File: src/rtl/eth_pcs_rx_block_synch_mlane.sv
// eth_pcs_rx_block_synch_mlane: per-lane 64b/66b sync-header block lock with
// gearbox slip requests, post-slip settle window and aggregate lock.
module eth_pcs_rx_block_synch_mlane #(
  parameter int N_LANES     = 4,
  parameter int W_SYNC      = 2,
  parameter int SH_TH       = 64,
  parameter int SH_INVAL_TH = 16,
  parameter int SLIP_WAIT   = 2
) (
  input  logic                      i_clk,
  input  logic                      i_reset,
  input  logic [N_LANES-1:0]        i_lane_en,
  input  logic [N_LANES-1:0]        i_valid,
  input  logic [N_LANES*W_SYNC-1:0] i_sync_hdr,
  output logic [N_LANES-1:0]        o_rx_lock,
  output logic [N_LANES-1:0]        o_slip,
  output logic                      o_all_lock
);
  localparam int SW = $clog2(SH_TH + 1);
  localparam int IW = $clog2(SH_INVAL_TH + 1);
  localparam int WW = SLIP_WAIT > 0 ? $clog2(SLIP_WAIT + 1) : 1;
  typedef enum logic [1:0] {UNLOCKED, LOCKED, WAIT} state_t;
  logic all_q;
  for (genvar l = 0; l < N_LANES; l++) begin : g_lane
    state_t          st_q, st_d;
    logic [SW-1:0]   sh_q, sh_d;
    logic [IW-1:0]   iv_q, iv_d;
    logic [WW-1:0]   wt_q, wt_d;
    logic            lock_q, lock_d, slip_q, slip_d;
    logic            hv, slip;
    logic [W_SYNC-1:0] hdr;
    assign hdr = i_sync_hdr[l*W_SYNC +: W_SYNC];
    assign hv  = (hdr == W_SYNC'(1)) || (hdr == W_SYNC'(2));
    always_ff @(posedge i_clk)
      if (i_reset) begin
        st_q   <= UNLOCKED;
        sh_q   <= '0;
        iv_q   <= '0;
        wt_q   <= '0;
        lock_q <= 1'b0;
        slip_q <= 1'b0;
      end else begin
        st_q   <= st_d;
        sh_q   <= sh_d;
        iv_q   <= iv_d;
        wt_q   <= wt_d;
        lock_q <= lock_d;
        slip_q <= slip_d;
      end
    always_comb begin
      st_d = st_q;
      sh_d = sh_q;
      iv_d = iv_q;
      wt_d = wt_q;
      slip = 1'b0;
      if (!i_lane_en[l]) begin
        st_d = UNLOCKED;
        sh_d = '0;
        iv_d = '0;
        wt_d = '0;
      end else if (i_valid[l]) begin
        case (st_q)
          UNLOCKED: begin
            slip = !hv;
            sh_d = sh_q + SW'(1);
            if (hv && sh_q == SW'(SH_TH - 1)) begin
              st_d = LOCKED;
              sh_d = '0;
            end
          end
          LOCKED: begin
            sh_d = sh_q + SW'(1);
            iv_d = iv_q + IW'(!hv);
            // Lock loss outranks the window-end clear on the same beat
            if (!hv && iv_q == IW'(SH_INVAL_TH - 1))
              slip = 1'b1;
            else if (sh_q == SW'(SH_TH - 1)) begin
              sh_d = '0;
              iv_d = '0;
            end
          end
          WAIT: begin
            wt_d = wt_q - WW'(1);
            st_d = wt_q == WW'(1) ? UNLOCKED : WAIT;
          end
          default: st_d = UNLOCKED;
        endcase
        if (slip) begin
          sh_d = '0;
          iv_d = '0;
          wt_d = WW'(SLIP_WAIT);
          st_d = SLIP_WAIT == 0 ? UNLOCKED : WAIT;
        end
      end
    end
    always_comb begin
      lock_d = st_d == LOCKED;
      slip_d = slip;
    end
    assign o_rx_lock[l] = lock_q;
    assign o_slip[l]    = slip_q;
  end
  always_ff @(posedge i_clk)
    if (i_reset) all_q <= 1'b0;
    else all_q <= (|i_lane_en) && (&(o_rx_lock | ~i_lane_en));
  assign o_all_lock = all_q;
endmodule

File: config.mk
export PLATFORM = ihp-sg13g2
export DESIGN_NAME = eth_pcs_rx_block_synch_mlane
export DESIGN_NICKNAME = d
export VERILOG_FILES = /design/src/rtl/eth_pcs_rx_block_synch_mlane.sv
export SDC_FILE = /design/constraint.sdc
export NUM_CORES = 1
export LEC_CHECK = 0
export BUFFER_PORTS_ARGS = -buffer_cell sg13g2_buf_2
export CAP_MARGIN = 20
export CORE_MARGIN = 20
export CORE_UTILIZATION = 35
export CTS_BUF_LIST = sg13g2_buf_8
export DETAILED_ROUTE_END_ITERATION = 7
export SYNTH_ARGS = -nofsm -noshare
export SYNTH_HDL_FRONTEND = slang
export SYNTH_SLANG_ARGS = --single-unit
export TNS_END_PERCENT = 30
File: constraint.sdc
create_clock -name i_clk -period 3.3 [get_ports i_clk]
set_clock_uncertainty 0.15 [all_clocks]
set_input_delay 0.165 -clock i_clk [delete_from_list [all_inputs] [get_ports i_clk]]
set_output_delay 0.165 -clock i_clk [all_outputs]
set_load 0.01 [all_outputs]
# == Word level (Yosys, flattened, before mapping) ==
# Cells that the tools add are included.
# op_classes
add_sub_neg,12
mul,0
div_mod_pow,0
order_cmp,0
n_eq_ne,32
shifts,0
muxes,84
n_bitwise,10
reduce_logical,55
# op_table
cell,count
7-bit 2-to-1 mux,16
5-bit 2-to-1 mux,16
2-bit 2-to-1 mux,28
7-bit one-hot mux with 2 select lines,4
"2-bit by 1-bit equality test with 1-bit output, second input constant",16
"7-bit by 1-bit adder with 7-bit output, second input constant",4
"7-bit by 6-bit equality test with 1-bit output, second input constant",4
2-bit one-hot mux with 3 select lines,4
2-bit AND reduction,12
5-bit by 1-bit adder with 5-bit output,4
"5-bit by 4-bit equality test with 1-bit output, second input constant",4
"2-bit equality test, second input constant",8
2-bit nonzero test,8
1-bit 2-to-1 mux,12
3-bit nonzero test,4
3-bit OR reduction,4
1-bit logical AND,9
2-bit logical NOT,4
1-bit NOT,8
1-bit one-hot mux with 2 select lines,4
2-bit OR reduction,4
"2-bit by 1-bit subtractor with 2-bit output, second input constant",4
1-bit logical NOT,4
1-bit logical OR,4
other kinds (4),4
# word_totals
regBits,73
latchBits,0
mem_bits_rw,0
mem_bits_ro,0
inputBits,18
wordCells,218
n_memories,0

# == Depth between registers and ports, before layout ==
# Gate-level depths: netlist of the first run.
# depth
depth_word,12
ltp_mapped,8

# == Least setup slack after synthesis of the first run ==
# OpenSTA, ideal clock, no wires.
# synth_timing
path_kind,register -> register
start,register g_lane[3].iv_q[2]
end,register g_lane[3].iv_q[4]
arrival_time_ns,0.950
required_time_ns,3.031
setup_slack_ns,2.081
path_stages_with_launch,8
path_buffers,2
period_less_slack_ns,1.219
cell_sequence,dfrbpq_1 -> nand4_1 -> o21ai_1 -> a21o_1 -> buf_2 -> a21o_1 -> buf_2 -> nor2_1
# synth_via
elab_chain_cells,8
word_cells_on_any_way,13
cone_classes,add/sub: 1; eq/ne: 1; mux: 8; reduce/logical: 3
# synth_lines
item,line_no,text
from (decl),27,"logic [IW-1:0] iv_q, iv_d;"
from (signal assigned),45,iv_q <= iv_d;
5-bit by 4-bit equality test with 1-bit output,75,if (!hv && iv_q == IW'(SH_INVAL_TH - 1))
1-bit logical AND,75,
1-bit 2-to-1 mux,75,
1-bit one-hot mux with 2 select lines,62,case (st_q)
1-bit 2-to-1 mux,61,end else if (i_valid[l]) begin
1-bit 2-to-1 mux,56,if (!i_lane_en[l]) begin
2-bit nonzero test (no line),-,
2-bit AND reduction (no line),-,
# Several ways; a longest one is shown, not always the timed one. The select of a mux whose other input is x is not followed.
# A chain may end at the register's enable or synchronous reset.

# == Worst setup path in the final report of the first run ==
# layout_timing
start,input port i_reset
end,register g_lane[3].iv_q[3]
# layout_via
elab_chain_cells,1
# layout_lines
item,line_no,text
from (decl),11,"input logic i_reset,"
2-bit OR reduction (no line),-,
# No other way between the ends.

==> impl_metrics.ini, run 1 <==
[status]
status = finished, violations left
violations = fanout limit

[route]
wl_metal3_mm = 4.947
final_antenna_net_count = 0
dr.max_layer_used = Metal4
wl_mm = 11.35
drtIter0Drc = 139
first_pass_iters = 4
wl_per_cell_microns = 19.43
vias_per_cell = 5.757
wl_metal2_mm = 6.141
vias = 3362
drcViolationCount = 0
wl_metal4_microns = 259

[job]
max-cap-violations = 0

[floorplan]
start_util = 0.3630
num_io_pins = 27
die-area_sq_um = 34050
die_y_microns = 184.5
die_x_microns = 184.5
rows = 37
taps = 0
coreArea_sq_um = 20140

[cts]
cts_tree = built
postCtsSetupRepairBufs = 0
cts-root-buf = buf_8
cts.clk_slew.worst_paths_ns = 0.03
cts_buffers = 17
cts_sinks = 73
clkLatencyLatePin_ns = 0.23
h-tree-depth = 4
cts_max_path_buffers = 2

[yosys]
ys_ff_latch = 73
netlist_area_sq_um = 7310
synth_top_flop_cell = dfrbpq_1
yosys_warnings = 1
postSynthAreaPerCell_sq_um = 15.33
yosysSeqAreaShare = 0.4892
synthCells = 477
synthDistinctLibCells = 34

[setup_path]
cp_data_required_time_ns = 3.25
cp_common_cell = a21o_1
path_max_fanout = 8
slowest_stage = dlygate4sd3_1
cp_num_buf_inv = 3
start_kind = primary input
end_kind = flip-flop
critPathTopFamily = buffers and inverters
worstSetupPathType = in2reg
arrival_ns = 1.48
path_cells = dlygate4sd3_1 -> buf_2 -> buf_1 -> nand2b_1 -> a21o_1 -> a21o_1 -> nor2_1
critPathMaxStageDelay_ns = 0.36

[timing]
fmax_mhz = 655.9
final_max_slew_viol_count = 0
rsz0062_at_grt = false
layout_min_cycle_time_ns = 1.525
relSlewSlack = 0.8332
fanout_violations = 1
hold_violations = 0
final.setup.tns_ns = 0
setup_violations = 0
finalWorstSetupSlack_ns = 1.775
tightest_slew_ns = 0.4182
fin_crit_sh = 0.4620

[placement]
gp_congestion = 0.4767
hpwl_mm = 8.718
dpl_cell_area_sq_um = 7911
place_ws_ns = 1.737
io_buffers = 26

[power_and_ir_drop]
clkPwrFrac = 0.319
power_density_nw_per_um2 = 231.7
irDropWorstVdd_mv = 4.853
power_leakage_uw = 0.7636
seqPwrFrac = 0.625
p_comb_frac = 0.056
power_uw = 1946
switchingPower_uw = 317.2
swShare = 0.1630
internal_power_uw = 1628

[cells_and_area]
area_delta_synth_final_pct = 14.89
final_util = 0.4170
num-fill-cells = 1251
num_antenna_cells = 0
final_cell_mix = dfrbpq_1 (73), tiehi (73), nor2_1 (63), a21oi_1 (42), nor3_1 (39)
drive_gt1_frac = 0.08733
final_area_sq_um = 8399
final_nets = 597

[hold_path]
hp-class = in2reg

[grt]
grt_pass1_vias = 3447
gr-total-overflow = 0
grt_usage = 0.04760
grt_pass1_wl_mm = 19.14
antenna_found_initial = 0
grt_max_degree = 17
## cell usage after synthesis (2+ instances only)
master | number | area (sq um)
xor2_1 | 21 | 304.8
a22oi_1 | 9 | 97.64
nand3_1 | 19 | 172.4
nand3b_1 | 4 | 50.80
a21oi_1 | 42 | 381.0
or2_1 | 3 | 27.22
nor4_1 | 12 | 130.6
or3_1 | 3 | 38.10
nor2_2 | 2 | 21.77
o21ai_1 | 28 | 254.0
and2_1 | 3 | 27.22
and3_1 | 4 | 50.80
nor3_1 | 39 | 353.8
nand2b_2 | 2 | 29.03
nand4_1 | 13 | 141.5
a221oi_1 | 4 | 58.06
nand2_1 | 31 | 225.0
nand2b_1 | 12 | 108.9
inv_1 | 25 | 136.1
buf_4 | 2 | 29.03
xnor2_1 | 10 | 145.2
a21o_1 | 4 | 50.80
buf_2 | 7 | 63.50
dfrbpq_1 | 73 | 3576
nor2_1 | 63 | 457.2
buf_1 | 20 | 145.2
nor2b_1 | 15 | 136.1
## kinds of logic after synthesis
family	after synthesis	share of synthesized area
and+or+nand+nor	231	0.2820
AOI/OAI and AO/OA	87	0.1151
DFF	73	0.4892
buffers and inverters	54	0.05113
xor gates and xnor gates	31	0.06156
other	1	0.0009928
## metrics by stage
stage | cells | hold slack [ns]
floorplan | 549 | 0.09945
global placement | 557 | 0.1071
detailed placement | 557 | 0.1107
CTS | 584 | 0.02560
global route | 584 | 0.03470
finish | 584 | 0.03885
## power by group through the flow
stage / sequential (uW) / clock [uW] / combinational (uW)
final: 1220 / 621 / 108
after global routing: 1220 / 667 / 122
after CTS: 1220 / 637 / 107
after detailed placement: 1230 / 0 / 104
after global placement: 1230 / 0 / 102
after floorplan: 1230 / 0 / 81.9
## cell type report
type                       instances  area (sq um)  area share
sequential                        73          3576      0.4258
multi-input combinational        349          3353      0.3992
tie                               73         529.8     0.06308
clock buffer                      17         401.0     0.04774
timing repair buffer              40         364.7     0.04342
inverter                          25         136.1     0.01620
clock inverter                     7         38.10    0.004537
## per-layer routing
layer / vias to the layer above / GRT usage
Metal1: 1827 / -
Metal2: 1482 / 0.1191
Metal3: 53 / 0.07621
Metal4: 0 / 0
Metal5: - / 0
## worst min-delay path, stage by stage
cell and delay, ns:
buf_2 0.07, inv_1 0.05, nor2_1 0.06, nor2b_1 0.04
## sequential cells by signal, indices dropped and copies added, names as in the netlist
name           cells
g_lane.sh_q       28
g_lane.lock_q      4
o_all_lock         1
g_lane.slip_q      4
g_lane.st_q        8
g_lane.iv_q       20
g_lane.wt_q        8
## timing repair
action,in CTS,in global routing
hold endpoints to repair,2,0
endpoints found under the setup margin,0,0
hold buffers,3,0
gates resized for setup,0,0
## path summary, 6_finish.rpt
check	startpoint	endpoint	slack, ns	cells after the start
worst min register to register	g_lane[0].sh_q[6]	g_lane[0].sh_q[6]	0.12	2
worst min-delay path	i_lane_en[3]	g_lane[3].lock_q	0.04	4
worst max register to register	g_lane[2].iv_q[0]	g_lane[2].st_q[1]	1.85	6
worst max-delay path	i_reset	g_lane[3].iv_q[3]	1.78	7
Note: power is estimated with default switching activity, not from simulation.
==> run 2, diff against run 1 <==
- clock period: 3.3 -> 1.43 ns (I/O delays scaled with it)
==> impl_metrics.ini, run 2 (synthesis results as in run 1) <==
[route]
wl_metal4_microns = 141
wl_metal3_mm = 5.174
first_pass_iters = 4
final_antenna_net_count = 0
drtIter0Drc = 109
wl_per_cell_microns = 19.18
vias_per_cell = 5.684
wl_metal2_mm = 6.213
drcViolationCount = 0
vias = 3416
wl_mm = 11.53

[power_and_ir_drop]
power_uw = 4503
internal_power_uw = 3772
seqPwrFrac = 0.624
switchingPower_uw = 730.9
clkPwrFrac = 0.317
swShare = 0.1623
irDropWorstVdd_mv = 14.65
power_leakage_uw = 0.7486
p_comb_frac = 0.060
power_density_nw_per_um2 = 522.6

[timing]
final.setup.tns_ns = 0
hold_violations = 0
hold_ws_ns = 0.01968
setup_violations = 0
fmax_mhz = 757.8
relSlewSlack = 0.8683
fin_crit_sh = 0.9228
fanout_violations = 1
rsz0062_at_grt = false
layout_min_cycle_time_ns = 1.320
tightest_slew_ns = 0.3302
final_max_slew_viol_count = 0

[cts]
clkLatencyLatePin_ns = 0.22
cts-root-buf = buf_8
cts_tree = built
cts_buffers = 17
cts_sinks = 73
cts.clk_slew.worst_paths_ns = 0.03
cts_max_path_buffers = 2
h-tree-depth = 4

[placement]
place_inst = 566
io_buffers = 26
gp_congestion = 0.4766
hpwl_mm = 8.861

[setup_path]
path_max_fanout = 5
cp_data_required_time_ns = 1.38
path_cells = dlygate4sd3_1 -> buf_2 -> nor3_1 -> nor2_1 -> a21oi_1 -> nor4_1 -> dlygate4sd3_1
cp_common_cell = dlygate4sd3_1
start_kind = primary input
slowest_stage = dlygate4sd3_1
critPathMaxStageDelay_ns = 0.42
end_kind = flip-flop
arrival_ns = 1.27
worstSetupPathType = in2reg
critPathTopFamily = buffers and inverters
cp_num_buf_inv = 3

[grt]
antenna_found_initial = 0
grt_usage = 0.04754
grt_pass1_vias = 3471
gr-total-overflow = 0
grt_pass1_wl_mm = 19.21
grt_max_degree = 17

[cells_and_area]
top_regs = g_lane.sh_q x28, g_lane.iv_q x20
largest_register_ffs = 28
num-fill-cells = 1247
fin_cells = 601
final_nets = 614
drive_gt1_frac = 0.09151
area_delta_synth_final_pct = 17.87
top_register = g_lane.sh_q
final_cell_mix = dfrbpq_1 (73), tiehi (73), nor2_1 (63), a21oi_1 (42), nor3_1 (39)
num_antenna_cells = 0

[floorplan]
rows = 37
start_util = 0.3630
taps = 0
die-area_sq_um = 34050
num_io_pins = 27
die_x_microns = 184.5
coreArea_sq_um = 20140
die_y_microns = 184.5

[hold_path]
hp-class = in2reg

[status]
violations = fanout limit
status = finished, violations left

[job]
max-cap-violations = 0
==> run 2: area by class of cell <==
class                           count  area (sq um)  area share
Tie cell                           73         529.8     0.06149
Multi-Input combinational cell    349          3375      0.3917
Sequential cell                    73          3576      0.4150
Clock inverter                      7         38.10    0.004422
Clock buffer                       17         401.0     0.04654
Inverter                           25         136.1     0.01579
Timing Repair Buffer               57         560.7     0.06507
==> run 2: per-stage QoR <==
| stage | utilization | setup WS [ns] | instance area (sq um) |
|---|---|---|---|
| finish | 0.4278 | 0.1104 | 8617 |
| detailed placement | 0.3961 | 0.09458 | 7978 |
| global placement | 0.3961 | 0.1254 | 7978 |
| CTS | 0.4260 | 0.08478 | 8580 |
| floorplan | - | 0.2111 | 7833 |
| global route | 0.4278 | 0.01178 | 8617 |
==> run 2: routing by layer <==
metal,up-vias,global-route usage,part of all wire
Metal5,-,0,0
Metal4,0,0,0.012
Metal3,44,0.07949,0.45
Metal2,1507,0.1145,0.54
Metal1,1865,-,-
==> run 2: worst paths after layout <==
check / startpoint / to / slack (ns) / cells past startpoint
max: i_lane_en[0] / o_all_lock / 0.11 / 7
min: i_valid[1] / g_lane[1].wt_q[0] / 0.02 / 4
max reg2reg: g_lane[1].iv_q[1] / g_lane[1].st_q[1] / 0.13 / 5
min reg2reg: g_lane[0].sh_q[6] / g_lane[0].sh_q[6] / 0.12 / 2
==> run 2: repair_timing <==
| action | 4_1_cts | 5_1_grt |
|---|---|---|
| resized for setup | 0 | 2 |
| endpoints found under the hold margin | 20 | 0 |
| endpoints found under the setup margin | 0 | 11 |
| setup buffers | 0 | 1 |
| hold buffers | 10 | 0 |
==> run 2: worst register-to-register path: cells and delay by family, from the launching register on <==
family	cells	stage delay [ns]
simple gates	3	0.58
flops	1	0.22
compound gates	2	0.23
==> run 2: power groups by stage <==
stage	registers [uW]	clock network [uW]	logic (uW)
finish	2810	1430	268
global route	2810	1530	302
CTS	2810	1470	261
detailed placement	2830	0	244
global placement	2830	0	241
floorplan	2830	0	189
==> run 3, diff against run 2 <==
- CELL_PAD_IN_SITES_DETAIL_PLACEMENT: not set -> 1
- CELL_PAD_IN_SITES_GLOBAL_PLACEMENT: not set -> 1
- CORE_MARGIN: 20 -> 22
- PLACE_DENSITY_LB_ADDON: not set -> 0.1
- TNS_END_PERCENT: 30 -> 1
==> impl_metrics.ini, run 3 (synthesis results as in run 1) <==
[status]
status = finished, violations left
violations = fanout limit

[setup_path]
cp-endpoint = g_lane[1].iv_q[3]
critPathMaxStageDelay_ns = 0.35
startpoint = i_valid[1]
worstSetupPathType = in2reg
start_kind = primary input
critPathTopFamily = simple AND/OR/NAND/NOR gates
path_cells = dlygate4sd3_1 -> buf_2 -> nand2b_2 -> nor2_1 -> nand4_1 -> xor2_1 -> nor3_1
end_kind = flip-flop
r2r_end = g_lane[3].lock_q
rr_worst_depth = 5
cp_num_cells = 7
arrival_ns = 1.26
cp_num_buf_inv = 2
cp_data_required_time_ns = 1.36
slowest_stage = dlygate4sd3_1
r2r_slack_ns = 0.12
path_max_fanout = 7
r2r_start = g_lane[3].st_q[1]

[cts]
cts-root-buf = buf_8
cts_tree = built
h-tree-depth = 4
cts_max_path_buffers = 2
cts.clk_slew.worst_paths_ns = 0.03
cts_sinks = 73
clkLatencyLatePin_ns = 0.23
cts_buffers = 17

[floorplan]
die-area_sq_um = 35540
rows = 38
die_x_microns = 188.5
taps = 0
coreArea_sq_um = 20680
start_util = 0.3534
die_y_microns = 188.5
num_io_pins = 27

[timing]
relSlewSlack = 0.8487
final_max_slew_viol_count = 0
finalWorstSetupSlack_ns = 0.1040
final.setup.tns_ns = 0
tightest_slew_ns = 0.3793
setup_violations = 0
hold_violations = 0
fanout_violations = 1
layout_min_cycle_time_ns = 1.326
rsz0062_at_grt = false
fin_crit_sh = 0.9273
fmax_mhz = 754.2
hold_ws_ns = 0.02778

[route]
drcViolationCount = 0
first_pass_iters = 4
vias_per_cell = 5.599
drtIter0Drc = 99
wl_mm = 13.29
final_antenna_net_count = 0
vias = 3393
wl_per_cell_microns = 21.94

[grt]
grt_pass1_wl_mm = 22.18
grt_usage = 0.05300
antenna_found_initial = 0
grt_max_degree = 17
grt_pass1_vias = 3623
gr-total-overflow = 0

[cells_and_area]
top_register = g_lane.sh_q
final_util = 0.4186
final_cell_mix = dfrbpq_1 (73), tiehi (73), nor2_1 (63), a21oi_1 (42), nor3_1 (39)
top_regs = g_lane.sh_q x28, g_lane.iv_q x20
largest_register_ffs = 28
area_delta_synth_final_pct = 18.44
drive_gt1_frac = 0.09241
num_antenna_cells = 0
final_nets = 619

[placement]
gp_congestion = 0.4813
place_ws_ns = 0.07259
hpwl_mm = 10.24
io_buffers = 26

[power_and_ir_drop]
power_leakage_uw = 0.7271
power_density_nw_per_um2 = 525.5
irDropWorstVdd_mv = 7.496

[hold_path]
hp-class = in2reg

[job]
max-cap-violations = 0
[run 3: cell count changes in the layout (fill, tap and decap cells not counted)]
cell / before / now
nor4_2: 3 / 5
buf_1: 19 / 26
buf_4: 1 / 0
dlygate4sd3_1: 10 / 9
nor4_1: 10 / 8
[run 3: how the worst min path moves through the flow]
stage            startpoint                end  slack, ns  cells past startpoint
2_1_floorplan  i_lane_en[1]         o_all_lock       0.05                      2
3_3_place_gp        i_reset  g_lane[1].st_q[1]       0.09                      2
3_5_place_dp        i_reset  g_lane[1].st_q[1]       0.11                      2
4_1_cts          i_valid[2]  g_lane[2].sh_q[0]       0.02                      4
5_1_grt          i_valid[2]  g_lane[2].sh_q[0]       0.03                      4
6_report         i_valid[2]  g_lane[2].sh_q[0]       0.03                      4
[run 3: worst reg2reg max path, stage by stage (launching register included)]
cell	delay, ns
dfrbpq_1	0.24
nand2b_2	0.19
nor4_2	0.20
a22oi_1	0.11
nor3_1	0.17
nor2b_1	0.13
[run 3: area by class of cell]
type                            count  area (sq um)
Timing Repair Buffer               62         580.6
Sequential cell                    73          3576
Tie cell                           73         529.8
Fill cell                        1488         12030
Clock buffer                       17         401.0
Clock inverter                      7         38.10
Multi-Input combinational cell    349          3397
Inverter                           25         136.1
[run 3: metal layers]
layer	global-route usage	routed length [microns]
Metal5	0	0
Metal3	0.07988	5530
Metal2	0.1391	7707
Metal4	0	55
[run 3: timing repair]
action	in CTS	in global routing
setup endpoints to repair	0	13
setup buffers	0	0
hold buffers	9	0
resized for setup	0	4
hold endpoints to repair	19	0
[run 3: report_power, final]
group / switching (uW) / internal, uW
sequential: 15.0 / 2790
clock: 587 / 879
combinational: 177 / 97.4
[run 3: stage by stage]
| step | instance area, sq um | total power [uW] | cells |
|---|---|---|---|
| CTS | 8615 | 4593 | 606 |
| global placement | 8029 | 3089 | 573 |
| global route | 8658 | 4716 | 606 |
| detailed placement | 8029 | 3093 | 573 |
| floorplan | 7833 | 3017 | 549 |
| finish | 8658 | 4550 | 606 |
